$ cat src/rtl/fft_pkg.sv
// fft_pkg -- definitions shared by the FFT front-end blocks.
//   DATA_W_DEF : default signed sample width
//   state_t    : delay-commutator phase (FILL = buffering the first half
//                of a frame, PAIR = emitting butterfly pairs)
//   idx_width  : ceil(log2(n)), never less than 1, for sizing counters
//                and index ports
package fft_pkg;

  localparam int DATA_W_DEF = 8;

  typedef enum logic {
    FILL = 1'b0,
    PAIR = 1'b1
  } state_t;

  // ceil(log2(n)), with a floor of one bit so an index port is never
  // zero width.
  function automatic int idx_width(input int n);
    int w;
    w = 0;
    while ((1 << w) < n) begin
      w = w + 1;
    end
    return (w < 1) ? 1 : w;
  endfunction

endpackage : fft_pkg

$ cat src/rtl/half_frame_buf.sv
// half_frame_buf -- holds the first half of an FFT frame until its partner
// samples arrive.
//   clk   : clock, writes on rising edge
//   we    : write enable
//   waddr : write address (0..DEPTH-1)
//   wdata : sample to store
//   raddr : read address (0..DEPTH-1)
//   rdata : sample at raddr, combinational (asynchronous read)
module half_frame_buf #(
  parameter int DEPTH  = 4,
  parameter int DATA_W = 8,
  parameter int ADDR_W = 2
) (
  input  logic              clk,
  input  logic              we,
  input  logic [ADDR_W-1:0] waddr,
  input  logic [DATA_W-1:0] wdata,
  input  logic [ADDR_W-1:0] raddr,
  output logic [DATA_W-1:0] rdata
);

  logic [DATA_W-1:0] mem [DEPTH];

  // NOTE: the storage array has no reset. Every location is written during
  // FILL before PAIR can read it, so reset would only cost area and keep
  // the array out of RAM/LUT-RAM inference.
  always_ff @(posedge clk) begin
    if (we) begin
      mem[waddr] <= wdata;
    end
  end

  // DEPTH is a power of two equal to 2**ADDR_W, so raddr is always in range.
  assign rdata = mem[raddr];

endmodule : half_frame_buf

$ cat src/rtl/delay_commutator.sv
// delay_commutator -- turns a serial stream x[0]..x[N-1] into radix-2
// butterfly operand pairs (x[k], x[k+N/2]) in ascending k.
//   clk       : clock, all state updates on rising edge
//   rst       : synchronous active-high reset
//   in_valid  : in_data carries a sample this cycle
//   in_data   : signed time-domain sample, frame order
//   out_valid : single-cycle pulse, out_a/out_b/out_index valid
//   out_a     : x[k]       (upper butterfly operand)
//   out_b     : x[k+N/2]   (lower butterfly operand)
//   out_index : twiddle index k
//   out_last  : pulse with the final pair of the frame (k = N/2-1)
// The first half of each frame is parked in half_frame_buf; each sample of
// the second half is paired with its buffered partner and registered out
// one cycle after it is accepted.
module delay_commutator
  import fft_pkg::*;
#(
  parameter int N      = 8,
  parameter int DATA_W = DATA_W_DEF
) (
  input  logic                     clk,
  input  logic                     rst,
  input  logic                     in_valid,
  input  logic signed [DATA_W-1:0] in_data,
  output logic                     out_valid,
  output logic signed [DATA_W-1:0] out_a,
  output logic signed [DATA_W-1:0] out_b,
  output logic [idx_width(N/2)-1:0] out_index,
  output logic                     out_last
);

  localparam int HALF  = N / 2;
  localparam int IDX_W = idx_width(HALF);
  localparam int CNT_W = idx_width(N);

  localparam logic [CNT_W-1:0] LAST_FILL = CNT_W'(HALF - 1);
  localparam logic [CNT_W-1:0] LAST_PAIR = CNT_W'(N - 1);
  localparam logic [IDX_W-1:0] LAST_IDX  = IDX_W'(HALF - 1);

  state_t            state;
  logic [CNT_W-1:0]  cnt;
  logic              accept;
  logic              buf_we;
  logic [IDX_W-1:0]  half_addr;
  logic [DATA_W-1:0] buf_rdata;

  // A sample raised together with rst is not a real sample.
  assign accept = in_valid && !rst;

  // In FILL cnt < N/2, so its low bits are the write address directly. In
  // PAIR cnt >= N/2, and dropping the top bit is exactly cnt - N/2, the
  // partner's address and the twiddle index. One slice serves both.
  assign half_addr = cnt[IDX_W-1:0];
  assign buf_we    = accept && (state == FILL);

  half_frame_buf #(
    .DEPTH  (HALF),
    .DATA_W (DATA_W),
    .ADDR_W (IDX_W)
  ) u_buf (
    .clk   (clk),
    .we    (buf_we),
    .waddr (half_addr),
    .wdata (in_data),
    .raddr (half_addr),
    .rdata (buf_rdata)
  );

  // NOTE: all state below uses non-blocking assignments so every register
  // sees pre-edge values of cnt/state, independent of statement order.
  always_ff @(posedge clk) begin
    if (rst) begin
      state     <= FILL;
      cnt       <= '0;
      out_valid <= 1'b0;
      out_last  <= 1'b0;
      out_a     <= '0;
      out_b     <= '0;
      out_index <= '0;
    end else begin
      // Strobes default low; data outputs keep their last pair.
      out_valid <= 1'b0;
      out_last  <= 1'b0;

      if (in_valid) begin
        // cnt is exactly log2(N) bits, so N-1 wraps to 0 naturally.
        cnt <= cnt + CNT_W'(1);

        case (state)
          FILL: begin
            if (cnt == LAST_FILL) begin
              state <= PAIR;
            end
          end

          PAIR: begin
            // Sample 0 of the next frame is written on a later edge, so
            // overwriting address 0 cannot disturb the pair taken here.
            out_valid <= 1'b1;
            out_a     <= buf_rdata;
            out_b     <= in_data;
            out_index <= half_addr;
            out_last  <= (half_addr == LAST_IDX);
            if (cnt == LAST_PAIR) begin
              state <= FILL;
            end
          end

          default: state <= FILL;
        endcase
      end
    end
  end

endmodule : delay_commutator

$ cat config.mk
export PLATFORM = ihp-sg13g2
export DESIGN_NAME = delay_commutator
export DESIGN_NICKNAME = d
export VERILOG_FILES = /design/src/rtl/fft_pkg.sv /design/src/rtl/half_frame_buf.sv /design/src/rtl/delay_commutator.sv
export SDC_FILE = /design/constraint.sdc
export NUM_CORES = 1
export LEC_CHECK = 0
export ABC_AREA = 0
export BUFFER_PORTS_ARGS = -buffer_cell sg13g2_buf_2
export CORE_MARGIN = 18
export CORE_UTILIZATION = 60
export DETAILED_ROUTE_END_ITERATION = 7
export GPL_TIMING_DRIVEN = 1
export PLACE_DENSITY = 0.85
export SLEW_MARGIN = 20
export SYNTH_ARGS = -nofsm -noshare
export SYNTH_HDL_FRONTEND = slang
export SYNTH_SLANG_ARGS = --single-unit
$ cat constraint.sdc
create_clock -name clk -period 1.6 [get_ports clk]
set_input_delay 0.08 -clock clk [delete_from_list [all_inputs] [get_ports clk]]
set_output_delay 0.08 -clock clk [all_outputs]
set_load 0.02 [all_outputs]
$ cat ihp-sg13g2_excerpts/config.mk
# Excerpt of ihp-sg13g2/config.mk
# A value set with ?= is a default, which the design's own settings replace.
export DONT_USE_CELLS += \
sg13g2_lgcp_1 \
sg13g2_sighold \
sg13g2_slgcp_1 \
sg13g2_dfrbp_2
export CORE_MARGIN ?= 17.5
export PLACE_DENSITY ?= 0.65
export MIN_ROUTING_LAYER    ?= Metal2
export MAX_ROUTING_LAYER    ?= Metal5
$ cat ihp-sg13g2_excerpts/tech.lef
# Excerpt of ihp-sg13g2/lef/sg13g2_tech.lef
LAYER Metal2
  TYPE ROUTING ;
  DIRECTION VERTICAL ;
  PITCH 0.48 ;
  WIDTH 0.20 ;
END Metal2
LAYER Metal3
  TYPE ROUTING ;
  DIRECTION HORIZONTAL ;
  PITCH 0.42 ;
  WIDTH 0.20 ;
END Metal3
LAYER Metal4
  TYPE ROUTING ;
  DIRECTION VERTICAL ;
  PITCH 0.48 ;
  WIDTH 0.20 ;
END Metal4
LAYER Metal5
  TYPE ROUTING ;
  DIRECTION HORIZONTAL ;
  PITCH 0.42 ;
  WIDTH 0.20 ;
END Metal5
# Excerpt of ihp-sg13g2/lef/sg13g2_stdcell.lef
SITE CoreSite
  CLASS CORE ;
  SIZE 0.48 BY 3.78 ;
END CoreSite
$ cat ihp-sg13g2_excerpts/setRC.tcl
# Excerpt of ihp-sg13g2/setRC.tcl
# kohm/um and pF/um, for estimates until the routed wires are extracted.
set_layer_rc -layer Metal2 -resistance 2.53519E-03 -capacitance 1.69121E-04
set_layer_rc -layer Metal3 -resistance 1.54329E-03 -capacitance 1.82832E-04
set_layer_rc -layer Metal4 -resistance 6.31424E-04 -capacitance 1.66454E-04
set_layer_rc -layer Metal5 -resistance 6.84051E-04 -capacitance 8.57431E-05
set_wire_rc -signal -resistance 2.07259E-03 -capacitance 1.73072E-04
set_wire_rc -clock -resistance 2.48603E-03 -capacitance 1.44812E-04
$ cat ihp-sg13g2_excerpts/cells.lib
/* Parts of the Liberty data used for synthesis and timing (excerpt, values as in the source). It
   holds, for a selection of cell families, the type with the most instances after synthesis (run
   1). Some cells of the worst setup path after layout (run 1) are included. Delay tables are given
   for some arcs of that path, cut to the rows and columns near its slews and loads. Of an arc's
   conditions, only those that set its delay on the path are kept. Further tables are examples, with
   their first few index points only. Everything else is left out. */
/* ihp-sg13g2/lib/sg13g2_stdcell_typ_1p20V_25C.lib */
library (sg13g2_stdcell_typ_1p20V_25C) {
  delay_model : table_lookup;
  capacitive_load_unit (1,pf);
  leakage_power_unit : "1pW";
  time_unit : "1ns";
  voltage_unit : "1V";
  nom_temperature : 25;
  nom_voltage : 1.2;
  operating_conditions (sg13g2_stdcell_typ_1p20V_25C) {
    process : 1;
    temperature : 25;
    voltage : 1.2;
  }
  lu_table_template (TIMING_DELAY_7x7ds1) {
    variable_1 : input_net_transition;
    variable_2 : total_output_net_capacitance;
  }
  power_lut_template (passive_POWER_7x1ds1) {
    variable_1 : input_transition_time;
  }
  cell (sg13g2_a21oi_1) {
    area : 9.072;
    cell_leakage_power : 114.477;
    pin (Y) {
      direction : "output";
      function : "!((A1*A2)+B1)";
    }
    pin (A1) {
      direction : "input";
      capacitance : 0.00301392;
      rise_capacitance : 0.00298592;
      fall_capacitance : 0.00304192;
    }
    pin (A2) {
      direction : "input";
      capacitance : 0.00304949;
      rise_capacitance : 0.00309582;
      fall_capacitance : 0.00300316;
    }
    pin (B1) {
      direction : "input";
      capacitance : 0.00287829;
      rise_capacitance : 0.0029488;
      fall_capacitance : 0.00280779;
    }
  }
  cell (sg13g2_buf_1) {
    area : 7.2576;
    pin (X) {
      direction : "output";
      function : "A";
      timing () {
        related_pin : "A";
        timing_sense : positive_unate;
        timing_type : combinational;
        cell_rise (TIMING_DELAY_7x7ds1) {
          index_1 ("0.0186, 0.0966, 0.174");
          index_2 ("0.039, 0.0648, 0.108, 0.18");
          values ( \
            "0.158891, 0.230819, 0.350969, 0.551218", \
            "0.192875, 0.26469, 0.385024, 0.585176", \
            "0.214343, 0.286279, 0.406452, 0.606907" \
          );
        }
        cell_fall (TIMING_DELAY_7x7ds1) {
          index_1 ("0.0186, 0.0966");
          index_2 ("0.039, 0.0648");
          values ( \
            "0.142774, 0.200168", \
            "0.177085, 0.234525" \
          );
        }
      }
    }
    pin (A) {
      direction : "input";
      capacitance : 0.00226339;
      rise_capacitance : 0.00229273;
      fall_capacitance : 0.00223405;
    }
  }
  cell (sg13g2_dfrbpq_1) {
    area : 48.9888;
    cell_leakage_power : 510.516;
    pin (Q) {
      direction : "output";
      function : "IQ";
      timing () {
        related_pin : "CLK";
        timing_sense : non_unate;
        timing_type : rising_edge;
        cell_fall (TIMING_DELAY_7x7ds1) {
          index_1 ("0.0186, 0.0966");
          index_2 ("0.0234, 0.039");
          values ( \
            "0.209118, 0.243731", \
            "0.246853, 0.281603" \
          );
        }
      }
    }
    pin (CLK) {
      direction : "input";
      capacitance : 0.00276968;
      rise_capacitance : 0.00296935;
      fall_capacitance : 0.00253673;
      internal_power () {
        rise_power (passive_POWER_7x1ds1) {
          index_1 ("0.0186, 0.0966");
          values ( \
            "0.0110468, 0.0106605" \
          );
        }
      }
    }
    pin (D) {
      direction : "input";
      capacitance : 0.00141962;
      rise_capacitance : 0.00140953;
      fall_capacitance : 0.00142972;
    }
    pin (RESET_B) {
      direction : "input";
      capacitance : 0.00508666;
      rise_capacitance : 0.00509659;
      fall_capacitance : 0.00507838;
    }
    ff (IQ,IQN) {
      clear : "RESET_B'";
      clocked_on : "CLK";
      next_state : "D";
    }
  }
  cell (sg13g2_mux2_1) {
    area : 18.144;
    cell_leakage_power : 246.339;
    pin (X) {
      direction : "output";
      function : "(!S*A0)+(S*A1)";
      timing () {
        related_pin : "S";
        timing_sense : negative_unate;
        timing_type : combinational;
        when : "(A0 * !A1)";
        cell_fall (TIMING_DELAY_7x7ds1) {
          index_1 ("0.0966, 0.174, 0.3294, 0.6408");
          index_2 ("0.001, 0.0234");
          values ( \
            "0.171992, 0.237997", \
            "0.193266, 0.259153", \
            "0.223782, 0.289763", \
            "0.268417, 0.334422" \
          );
        }
      }
    }
    pin (A0) {
      direction : "input";
      capacitance : 0.00278055;
      rise_capacitance : 0.00282301;
      fall_capacitance : 0.00273808;
    }
    pin (A1) {
      direction : "input";
      capacitance : 0.00288461;
      rise_capacitance : 0.0029269;
      fall_capacitance : 0.00284232;
    }
    pin (S) {
      direction : "input";
      capacitance : 0.00505031;
      rise_capacitance : 0.00509659;
      fall_capacitance : 0.00500403;
    }
  }
  cell (sg13g2_nand2_1) {
    area : 7.2576;
    cell_leakage_power : 81.2456;
    pin (Y) {
      direction : "output";
      function : "!(A*B)";
    }
    pin (A) {
      direction : "input";
      capacitance : 0.00288593;
      rise_capacitance : 0.00292764;
      fall_capacitance : 0.00284422;
    }
    pin (B) {
      direction : "input";
      capacitance : 0.00297812;
      rise_capacitance : 0.00309603;
      fall_capacitance : 0.0028602;
    }
  }
  cell (sg13g2_nor4_2) {
    area : 21.7728;
    pin (Y) {
      direction : "output";
      function : "!(A+B+C+D)";
      timing () {
        related_pin : "A";
        timing_sense : negative_unate;
        timing_type : combinational;
        cell_rise (TIMING_DELAY_7x7ds1) {
          index_1 ("0.0186, 0.0966, 0.174");
          index_2 ("0.001, 0.0468, 0.078");
          values ( \
            "0.111204, 0.386114, 0.570494", \
            "0.13666, 0.41212, 0.597162", \
            "0.153314, 0.431654, 0.616906" \
          );
        }
      }
    }
    pin (A) {
      direction : "input";
      capacitance : 0.00575888;
      rise_capacitance : 0.00569235;
      fall_capacitance : 0.0058254;
    }
    pin (B) {
      direction : "input";
      capacitance : 0.00571716;
      rise_capacitance : 0.00569981;
      fall_capacitance : 0.0057345;
    }
    pin (C) {
      direction : "input";
      capacitance : 0.00567206;
      rise_capacitance : 0.00570015;
      fall_capacitance : 0.00564397;
    }
    pin (D) {
      direction : "input";
      capacitance : 0.00553397;
      rise_capacitance : 0.00571868;
      fall_capacitance : 0.00534926;
    }
  }
}
; ---- The excerpt's cells in the synthesized netlist (run 1)
[synth_cell_usage]
columns = cell_type, count, total_area_um2
row1 = dfrbpq_1, 56, 2743.4
row2 = nand2_1, 41, 297.6
row3 = mux2_1, 32, 580.6
row4 = a21oi_1, 20, 181.4
row5 = buf_1, 7, 50.8
row6 = nor4_2, 2, 43.5
row7 = types not in the excerpt (16), 27, 544.3
row8 = total, 185, 4441.7

; ---- Worst setup path after layout (run 1), arc by arc
; Extracted parasitics: loads include the wires, and delays are computed at the effective capacitance, not at the whole load.
[layout_path_start]
path_type = flip-flop to flip-flop
launch_clock_arrival_ns = 0.2328
[layout_arcs]
columns = cell_type, pins, edge_in_out, wire_delay_in_ns, input_transition_ns, fanout, load_pF, arc_delay_ns
row1 = dfrbpq_1, CLK -> Q, rise -> fall, 0.0000, 0.0480, 6, 0.0265, 0.2300
row2 = buf_1, A -> X, fall -> fall, 0.0005, 0.0870, 6, 0.0490, 0.1944
row3 = nor4_2, A -> Y, fall -> rise, 0.0011, 0.1564, 1, 0.0030, 0.1618
row4 = buf_1, A -> X, rise -> rise, 0.0000, 0.0957, 8, 0.0652, 0.2650
row5 = mux2_1, S -> X, rise -> fall, 0.0005, 0.2690, 1, 0.0034, 0.2190
[layout_capture]
t_arrival_ns = 1.3051
t_required_ns = 1.7191
setup_slack_ns = 0.4140

==> run summary, run 1 <==
Critical path class: flip-flop to flip-flop. With fillers left out, the area of the finished cells amounts to 5210 um^2. The number of storage elements in the synthesis netlist was 56. Post-CTS repair timing setup buffer count: 0. For this block, the routed nets add up to 6550 um of wire. The average wire length per cell after detail routing was 23.2 um; the max-capacitance violation count was 0. The fraction of layout instances using a drive strength above 1 is 0.156. The number of different library cells used by synthesis comes to 22.

After detailed routing, no signal wire sits above Metal4. CTS built an H-tree with a depth of 3. The cell sitting at the root of the clock tree is a sg13g2_buf_4. The setup check on the worst reg-to-reg path leaves a slack of 0.41 ns. Summed over all nets, the switching power comes to 0.471 mW. The total count of hold-check failures in the final report came out at 0.

The first-pass GRT wire length is 10,600 um, and the number of inserted diodes is 0. Setup violations remaining at the end of the flow were counted as 0. The sequential fraction of the synthesis area was 0.618; the area of the die was 14,900 um^2.

After clock tree synthesis, the clock-pin slew on the worst setup and hold paths is 0.05 ns. The endpoint class of the critical path was a flip-flop. The final antenna-violating net count is 0. The routed design could run at a clock period as short as 1.19 ns. For this design the top-level I/O count stands at 31. The initial antenna violation count is 0. The maximum number of pins on one net before global-route repair is 9, and the length of routed wiring on Metal2 is 3630 um. At the pin with the least slew margin, the transition time is 0.284 ns. The kind of start point of the critical path was a flip-flop.

Total count of max-transition violations in the final report: 0. The ratio of final minimum period to clock period was 0.741; the placed instance area was 5080 um^2. The worst-case IR drop observed on VDD is 0.00349 V. The internal power was 2.63 mW; the average vias per placed instance was 5.22. The path class of the lowest-slack min-delay path was primary input to flip-flop.

Compared with the post-synthesis result, the final layout area differs by 17.2%. Detailed routing placed a total of 2860 um of wire on Metal3. The insertion delay to the later sink of the worst-skew pair was 0.23 ns. The power density of the placed cells works out to 596 nW/um^2.

TritonCTS built the clock tree. The worst reg-to-reg path cell count works out to 4. Main flop type after synthesis: sg13g2_dfrbpq_1.

Excluding fillers, the count of instances in the completed layout stands at 282. For this design the static power due to leakage is 146 nW. The clock drives 56 sinks. The worst path meets setup with 0.414 ns of slack.

For the number of global-route vias before repair, the log shows 1,689. In this run the standard cell core region covers 7110 um^2. The effective utilization at floorplan was 0.625. The run finished with clean final reports. In the routed design, unresolved DRC markers number 0. The worst register-to-register path ends at u_buf.mem[1][6]$_DFFE_PP_. A synthesized cell averages 24.0 um^2. The run gives 185 as the number of standard cells after synthesis. Final worst hold slack: 0.0470 ns. For the yosys synthesis warning count, the log shows 1. In the layout the commonest cells are sg13g2_dfrbpq_1 (56), sg13g2_tiehi (56), sg13g2_nand2_1 (41).

The remaining max-slew budget at the tightest pin was 0.887; the number of nets in the layout was 295. From bottom edge to top edge, the die measures 122 um. The total track usage is 0.0664, and the clock share of power is 0.154.

The tools report the share of the core filled with cells as 0.733. The run gives 4440 um^2 as the cell area after synthesis. The tools report the number of placed instances with taps included as 273. The first routing iteration left 41 violations.

The first-pass detailed-route iteration total is 4, and the switching part of the total power is 0.152. In this run the critical register-to-register path is launched from cnt[1]$_SDFFE_PP0P_. Count of vias placed by the detailed router: 1,471. Adding up every negative setup slack in the final design gives 0 ns. Data arrives at the worst endpoint at 1.31 ns.

The floorplan has 22 rows. The layout has 311 filler cells. The fraction of power consumed by sequential logic is 0.746.

The run gives 0 as the number of max-fanout violations in the final report. Setup repair after global routing left no endpoint under its margin. Clock skew on the completed layout was measured at 0.00236 ns. The end point of the critical path is u_buf.mem[1][6]$_DFFE_PP_. The maximum net fanout on the critical path was 8. The number of buffers on the longest clock path is 2. For the part of the total power dissipated in combinational logic, the log shows 0.100. Data on the critical path is required at its endpoint by 1.72 ns. Buffers inserted to repair hold after CTS numbered 0. Top achievable clock speed: 0.843 GHz.

The worst setup path startpoint is cnt[1]$_SDFFE_PP0P_. During placement, the flow inserted port buffers numbering 30. Once the clock tree was built, the resizer swapped 0 gates to a different size. During tapcell insertion the tool placed 0 well taps. Routability-driven placement finished with a final weighted congestion of 0.466. Summed over all nets, the half-perimeter wirelength after detailed placement is 5110 um. Counting the buffers created by CTS gives 9.

The run gives 0 as the aggregate global routing overflow. The logs give 3.10 mW for the overall power and 0.419 ns for the setup slack after placement. The routed length on Metal4 is 60 um.

The horizontal die dimension works out to 122 um.
-- cell families after synthesis --
group | Yosys count | synth area share
AND/OR/NAND/NOR | 53 | 0.100
flip-flops | 56 | 0.618
AO/OA/AOI/OAI | 20 | 0.0408
buffers and inverters | 13 | 0.0339
multiplexers | 40 | 0.199
XOR/XNOR | 2 | 0.00654
other | 1 | 0.00163
-- critical path, cell delays in order, from the launching register on --
cell             delay (ns)
sg13g2_dfrbpq_1        0.23
sg13g2_buf_1           0.19
sg13g2_nor4_2          0.16
sg13g2_buf_1           0.27
sg13g2_mux2_1          0.22
-- layout make-up --
class / count / area, um^2 / area share
clock buffer: 9 / 131 / 0.0251
inverter: 2 / 12.7 / 0.00244
multi-input combinational: 115 / 1540 / 0.296
sequential: 56 / 2740 / 0.527
tie: 56 / 406 / 0.0780
timing repair buffer: 44 / 374 / 0.0718
-- worst min path at each step --
stage                     slack (ns)  cells past startpoint               endpoint       start
after floorplan                 0.19                      2  out_b[0]$_SDFFE_PP0P_  in_data[0]
after global placement          0.29                      2    cnt[1]$_SDFFE_PP0P_         rst
after detailed placement        0.29                      2    cnt[1]$_SDFFE_PP0P_         rst
after CTS                       0.03                      2    cnt[1]$_SDFFE_PP0P_         rst
after global routing            0.02                      2    cnt[1]$_SDFFE_PP0P_         rst
final                           0.05                      2    cnt[1]$_SDFFE_PP0P_         rst
-- sequential cells by signal (all words and copies together), names as in the netlist --
register and count:
state 1, u_buf.mem 32, out_last 1, cnt 3, out_b 8, out_index 2
out_a 8, out_valid 1
-- cells in the mapped netlist, types with 2 or more instances --
master           instances  area, um^2
sg13g2_nor2_1            3        21.8
sg13g2_mux2_1           32         581
sg13g2_a21oi_1          20         181
sg13g2_buf_1             7        50.8
sg13g2_nand2_1          41         298
sg13g2_buf_2             2        18.1
sg13g2_nor4_2            2        43.5
sg13g2_dfrbpq_1         56        2740
sg13g2_xnor2_1           2        29.0
sg13g2_mux4_1            8         305
-- routing by layer --
metal	vias up	global-route usage
Metal4	0	0
Metal2	628	0.173
Metal1	834	-
Metal3	9	0.101
Metal5	-	0
-- power groups by stage --
stage	combinational (mW)	sequential, mW	clock, mW
6_report	0.309	2.32	0.478
5_1_grt	0.339	2.33	0.541
4_1_cts	0.306	2.32	0.493
3_3_place_gp	0.296	2.34	0
3_5_place_dp	0.304	2.34	0
2_1_floorplan	0.264	2.30	0
(Power assumes the default switching activity.)
==> run 2, diff against run 1 <==
Settings changed: CORE_UTILIZATION 60 to 57, PLACE_DENSITY 0.85 to 0.81.
Clock period 1.6 ns to 1.2 ns, I/O delays scaled along.
==> run summary, run 2 (synthesis results as in run 1) <==
At the pin with the least slew margin, the transition time is 0.193 ns. The setup path with the least slack is of type flip-flop to flip-flop. The count of nets left with antenna violations once routing finished came out at 0.

Measured along the y axis, the die boundary spans 124 um. The tools report the share of the core filled with cells as 0.686. For the total count of max-transition violations in the final report, the log shows 0. The area overhead of the layout relative to synthesis was 18.0%; the number of H-tree branching levels was 3. Post-CTS timing repair inserted 0 buffers for setup. Final estimated routing congestion in global placement: 0.474. After detailed routing, the number of remaining DRC violations is 0. For the total track usage, the log shows 0.0603.

For the worst setup path, the data arrival time is 1.09 ns. Post-CTS repair changed the size of 0 cells. The buffering stage count on the worst path with inverters included is 1.

The power density of the placed cells came out at 789 nW/um^2. The wire length after detailed routing is 6400 um, and the maximum net fanout on the critical path is 7. The worst setup path is launched from a flip-flop. The total area inside the core boundary comes to 7640 um^2.

The top cell types in the final layout, fill and taps aside, are sg13g2_dfrbpq_1 (56), sg13g2_tiehi (56), sg13g2_nand2_1 (41). The ratio of final minimum period to clock period was 0.816; the number of buffers on the longest clock path was 2. The number of global-route vias before repair was 1,607; the cell leakage power was 178 nW.

The hold-fix buffer count after cts is 0. The worst path in the final design needs a cycle of 0.979 ns, including I/O delays and setup. The peak supply drop was 0.00734 V. The floorplan has 23 rows. Horizontal die dimension: 124 um. Fill cells in the final layout number 348. The logs give 0 for the initial antenna violation count and 0 for the total count of hold-check failures in the final report. u_buf.mem holds more flip-flops than any other register. The cell type of the slowest stage on the worst timing path was sg13g2_mux4_1. STA classifies the critical path endpoint as a flip-flop.

The run finished with clean final reports. For the worst-skew pair, the clock arrives at the later sink with an insertion delay of 0.23 ns. Dividing the detail-routed via count by the number of cells gives 5.29.

The total overflow left after global routing is 0. The HPWL reported at the end of detailed placement is 4990 um. The run gives 286 as the final non-filler cell total. The kind of cell with the highest combined delay along the critical path is multiplexers. The run gives 9 as the maximum number of pins on one net before global-route repair.

31 I/O pins were placed. Area of the die: 15,400 um^2. The number of well taps came out at 0. The top achievable clock speed is 1.02 GHz. For this block, the initial DRC count from the detailed router was 37. After the last flow step, the layout net total stands at 299. The max-capacitance violation count came out at 0.

In the final layout, the registers with the most flip-flops are u_buf.mem (32), out_a (8), out_b (8). The logs give 0.582 for the effective utilization at floorplan and 0 for the total of endpoints with negative setup slack in the final report. The fraction of layout instances using a drive strength above 1 was 0.164. The clock-pin slew on the worst setup and hold paths was 0.05 ns; the clock sink count was 56. The number of buffers created by CTS is 9, and the first-pass detailed-route iteration total is 3. The path class of the tightest hold or removal check is primary input to flip-flop. Setup repair after global routing left no endpoint under its margin. The count of buffers added on input and output ports is 30. In the final timing run, aggregate negative setup slack is 0 ns. The clock arrives with 0.00178 ns of skew. STA puts the critical path data required time at 1.32 ns. The final route contains 1,513 vias.

The number of placed instances, taps included, is 277. The number of inserted diodes was 0. The first global-routing pass estimated 10,200 um of wire.

The number of max-fanout violations in the final report is 0, and the average wire length per cell after detail routing is 22.4 um. The cell sitting at the root of the clock tree is a sg13g2_buf_4. The remaining max-slew budget at the tightest pin was 0.923.

The critical path goes through buf_1, mux4_1, nand2_1, a21oi_1. On the worst path, the slowest cell contributes a delay of 0.28 ns. TritonCTS built the clock tree.

The register with the most flip-flops in the layout has 32 of them.
[run 2: stage by stage]
stage | instance area, um^2 | total power, mW | hold slack [ns] | setup WS, ns
after floorplan | 4840 | 3.42 | 0.166 | 0.217
after global placement | 5110 | 3.52 | 0.269 | 0.255
after detailed placement | 5110 | 3.53 | 0.272 | 0.228
after CTS | 5240 | 4.16 | 0.0181 | 0.212
after global routing | 5240 | 4.28 | 0.00677 | 0.151
final | 5240 | 4.13 | 0.0273 | 0.221
[run 2: routing by layer]
layer / global-route usage / routed length [um] / vias up
Metal1: - / - / 846
Metal3: 0.0917 / 2790 / 6
Metal4: 0 / 24 / 0
Metal5: 0 / 0 / -
Metal2: 0.158 / 3580 / 661
[run 2: worst register-to-register path: stages (launching register included)]
cell and delay [ns]:
sg13g2_dfrbpq_1 0.26, sg13g2_buf_1 0.22, sg13g2_mux4_1 0.28, sg13g2_nand2_1 0.04
sg13g2_a21oi_1 0.06
[run 2: area by class of cell]
cell class,count,area (um^2),area share
clock buffer,9,131,0.0249
inverter,2,12.7,0.00242
multi-input combinational,115,1540,0.294
sequential,56,2740,0.523
tie,56,406,0.0775
timing repair buffer,48,408,0.0779
[run 2: power breakdown]
group / internal (mW) / switching [mW] / total, mW
Sequential: 2.96 / 0.118 / 3.08
Combinational: 0.271 / 0.141 / 0.412
Clock: 0.276 / 0.365 / 0.641
Total: 3.51 / 0.624 / 4.13
[run 2: path summary, 6_finish.rpt]
path	start	to	slack, ns	cells after the start
setup / recovery	cnt[0]$_SDFFE_PP0P_	out_a[7]$_SDFFE_PP0P_	0.22	4
hold / removal	in_data[3]	out_b[3]$_SDFFE_PP0P_	0.03	3
setup reg to reg	cnt[0]$_SDFFE_PP0P_	out_a[7]$_SDFFE_PP0P_	0.22	4
hold reg to reg	out_index[0]$_SDFFE_PP0P_	out_index[0]$_SDFFE_PP0P_	0.30	2
==> run 3, diff against run 2 <==
Settings changed: ABC_AREA 0 to 1, CORE_UTILIZATION 57 to 51, PLACE_DENSITY 0.81 to 0.77.
Clock period 1.2 ns to 0.9 ns, I/O delays scaled along.
==> run summary, run 3 <==
In this run the core area contains 24 standard-cell rows. The run gives 12,800 um as the first-pass GRT wire length. In this run, distinct cell masters in the synthesized netlist total 19. Setup repair after global routing could not meet its margin everywhere. In the final routing, the length of wire on Metal2 measures 4370 um. The total track usage came out at 0.0679. sg13g2_dfrbpq_1 takes more of the synthesized area than any other cell. More flip-flops sit in one register than any other, and that register is u_buf.mem.

For flop-to-flop paths, the worst setup slack is 0.04 ns. The synthesized-area fraction occupied by xor and xnor cells came out at 0. For the first-pass detailed-route iteration total, the log shows 4. The worst path in the final design needs a cycle of 0.864 ns, including I/O delays and setup. Timing would allow up to 1.16 GHz.

The critical path in this run is classified as flip-flop to flip-flop. The overall die height was 130 um. Counting flops and latches in the post-synthesis netlist gives 56.

The remaining max-slew budget at the tightest pin was 0.944. CTS placed an instance of sg13g2_buf_4 at the clock tree root. After synthesis, the largest family of logic cells by area is simple AND/OR/NAND/NOR gates.

Number of flip-flops under the largest register name: 32. STA classifies the critical path startpoint as a flip-flop. The average vias per placed instance is 5.42. In this run, the number of DRC markers left after iteration 0 of detailed routing was 112.

The detail route stage leaves a number of antenna-violating nets equal to 0. The flow ran to the end, and the final reports show no timing, DRC or antenna violations. The horizontal die dimension came out at 130 um. The commonest cells after synthesis are sg13g2_dfrbpq_1 (56), sg13g2_nand2_1 (47), sg13g2_o21ai_1 (42). The most critical setup path has its endpoint at u_buf.mem[0][3]$_DFFE_PP_. The setup slack after layout is 0.0360 ns. The HPWL reported at the end of detailed placement is 6350 um. The slew of the pin with the lowest slew margin was 0.141 ns; the number of global-route vias before repair was 2,101. The logs give 0 for the aggregate global routing overflow and 0.530 for the effective utilization at floorplan. The number of max-fanout violations in the final report is 0.

Dividing the detail-routed wire length by the instance count gives 21.6 um. The clock sink count came out at 56. Top-level I/O count: 31. The run gives 0.24 ns as the insertion delay to the later sink of the worst-skew pair.

Across the routed clock network, the largest skew measured is 0.00515 ns. The cell area after synthesis came out at 4500 um^2. In the final layout, the registers with the most flip-flops are u_buf.mem (32), out_a (8), out_b (8). The core region area was 8490 um^2. For the number of standard cells after synthesis, the log shows 260. The port buffer count is 30. The run gives 1 as the yosys synthesis warning count.

Entering global routing, the biggest net connects 9 pins. The ratio of final minimum period to clock period is 0.960. The tools report the share of the core filled with cells as 0.645. The highest layer touched by signal routing is Metal4. The setup slack after placement is -0.0418 ns. The congestion estimate from routability-driven global placement came to 0.474.

The H-tree generated during clock tree synthesis spans 3 levels. The die covers 16,900 um^2. The number of buffers created by CTS was 9; the worst reg-to-reg path cell count was 5.

Dividing total power by cell area gives a power density of 956 nW/um^2. The tools report the number of nets in the layout as 385. The run gives 8020 um as the wire length after detailed routing. The routed design uses 3510 um of Metal3 wire. After routing, the total negative slack on setup checks comes to 0 ns. The run gives 0.97 ns as the data arrival time of the critical path.

The mux cell area share after synthesis is 0. The worst setup path is captured at a flip-flop. Clock-pin slew was measured on the worst setup and hold paths at 0.05 ns. Worst setup path startpoint: state$_SDFFE_PP0P_. The fraction of layout instances using a drive strength above 1 is 0.194.

The path class of the tightest hold or removal check is primary input to flip-flop. The worst register-to-register path ends at u_buf.mem[0][3]$_DFFE_PP_. The longest clock path from root to sink contains 2 buffers. In the post-synthesis netlist, the cell with the most instances is sg13g2_dfrbpq_1. The count of fill cells added during filler insertion is 460. The area share of the leading cell type in the synthesized netlist came out at 0.610. For the worst endpoint required time, the log shows 1.01 ns. The area overhead of the layout relative to synthesis was 21.7%. Yosys attributes the largest share of cell area to sg13g2_dfrbpq_1 (61%), sg13g2_o21ai_1 (8.5%), sg13g2_nand2_1 (7.6%). Across all layers, the routed design uses 2,018 vias. For this run, design rule violations remaining after detail routing come to 0.

For the total count of hold-check failures in the final report, the log shows 0. Leaving out fill and tap cells, the most frequent cells in the layout are sg13g2_tiehi (56), sg13g2_dfrbpq_1 (53), sg13g2_nand2_1 (46). The tools report the total count of max-transition violations in the final report as 0.

In this run the static leakage power is 210 nW. The area fraction in compound gates after synthesis came out at 0.139. TritonCTS built the clock tree. The tools report the sequential fraction of the synthesis area as 0.610. The worst-case IR drop observed on VDD is 0.00878 V. The number of inserted diodes was 0; the number of well taps was 0. Setup violations remaining at the end of the flow were counted as 0. Wire segments on Metal4 add up to 146 um in the final route. After synthesis, the mean cell area works out to 17.3 um^2. The simple-gate share of the synthesized area was 0.188. Max-cap violations in this run came to 0. For this run, the leading register cell type out of synthesis is sg13g2_dfrbpq_1.

Initial antenna violation count: 0. The tools report the origin of the critical flop-to-flop path as state$_SDFFE_PP0P_. The maximum net fanout on the critical path is 4. The library cell used most frequently in the layout, excluding fill and tap cells, is sg13g2_tiehi.
run 3: cell types whose count changed after synthesis, moves of 6 or more:
cell,change
sg13g2_inv_1,+15
sg13g2_nand3_1,+22
sg13g2_nor2b_1,+8
sg13g2_o21ai_1,+42
sg13g2_a21oi_1,+7
sg13g2_nand2_1,+6
sg13g2_mux2_1,-32
sg13g2_nor2_1,+9
sg13g2_mux4_1,-8
run 3: cell families (layout without fill, tap and decap cells):
logic type / count (synthesis) / count (layout)
and+or+nand+nor: 103 / 103
AOI/OAI and AO/OA: 69 / 69
DFF: 56 / 56
buffers and inverters: 31 / 88
other: 1 / 56
run 3: metal layers:
| layer | vias to the layer above | track usage |
|---|---|---|
| Metal4 | 0 | 0 |
| Metal1 | 1076 | - |
| Metal2 | 914 | 0.176 |
| Metal5 | - | 0 |
| Metal3 | 28 | 0.105 |
run 3: layout make-up:
class,instances,area [um^2],area share
clock buffers,9,131,0.0239
inverters,19,109,0.0199
multi-input cells,172,1480,0.270
flip-flops and latches,56,2750,0.502
tie cells,56,406,0.0742
repair buffers,60,601,0.110
run 3: what timing repair did:
action,4_1_cts,5_1_grt
endpoints found under the setup margin,32,38
setup buffers,2,0
pin swaps,1,3
gates cloned,0,0
hold buffers,0,0
gates resized for setup,5,11
run 3: worst min-delay path by stage:
stage | startpoint | endpoint | slack (ns) | depth (start not counted)
5_1_grt | in_valid | cnt[0]$_SDFFE_PP0P_ | 0.05 | 3
2_1_floorplan | rst | cnt[2]$_SDFFE_PP0P_ | 0.16 | 2
6_report | in_valid | cnt[0]$_SDFFE_PP0P_ | 0.04 | 3
3_3_place_gp | in_valid | cnt[0]$_SDFFE_PP0P_ | 0.27 | 3
3_5_place_dp | in_valid | cnt[0]$_SDFFE_PP0P_ | 0.27 | 3
4_1_cts | in_valid | cnt[0]$_SDFFE_PP0P_ | 0.03 | 3
run 3: where the power goes:
group / switching (mW) / internal (mW) / total (mW)
clock network: 0.503 / 0.369 / 0.872
logic: 0.258 / 0.170 / 0.428
registers: 0.131 / 3.80 / 3.94
run 3: critical path, stage by stage, from the launching register on:
cell and delay [ns]:
sg13g2_dfrbpq_2 0.21, sg13g2_nor3_2 0.12, sg13g2_buf_8 0.11, sg13g2_nand2_2 0.09, sg13g2_buf_1 0.12, sg13g2_o21ai_1 0.09
run 3: through the flow:
step	power [mW]	hold WS, ns	std cells	cell area, um^2
2_1_floorplan	4.23	0.165	315	4900
3_3_place_gp	4.35	0.272	361	5250
3_5_place_dp	4.38	0.267	361	5250
4_1_cts	5.25	0.0268	372	5440
5_1_grt	5.42	0.0467	372	5470
6_report	5.24	0.0384	372	5470
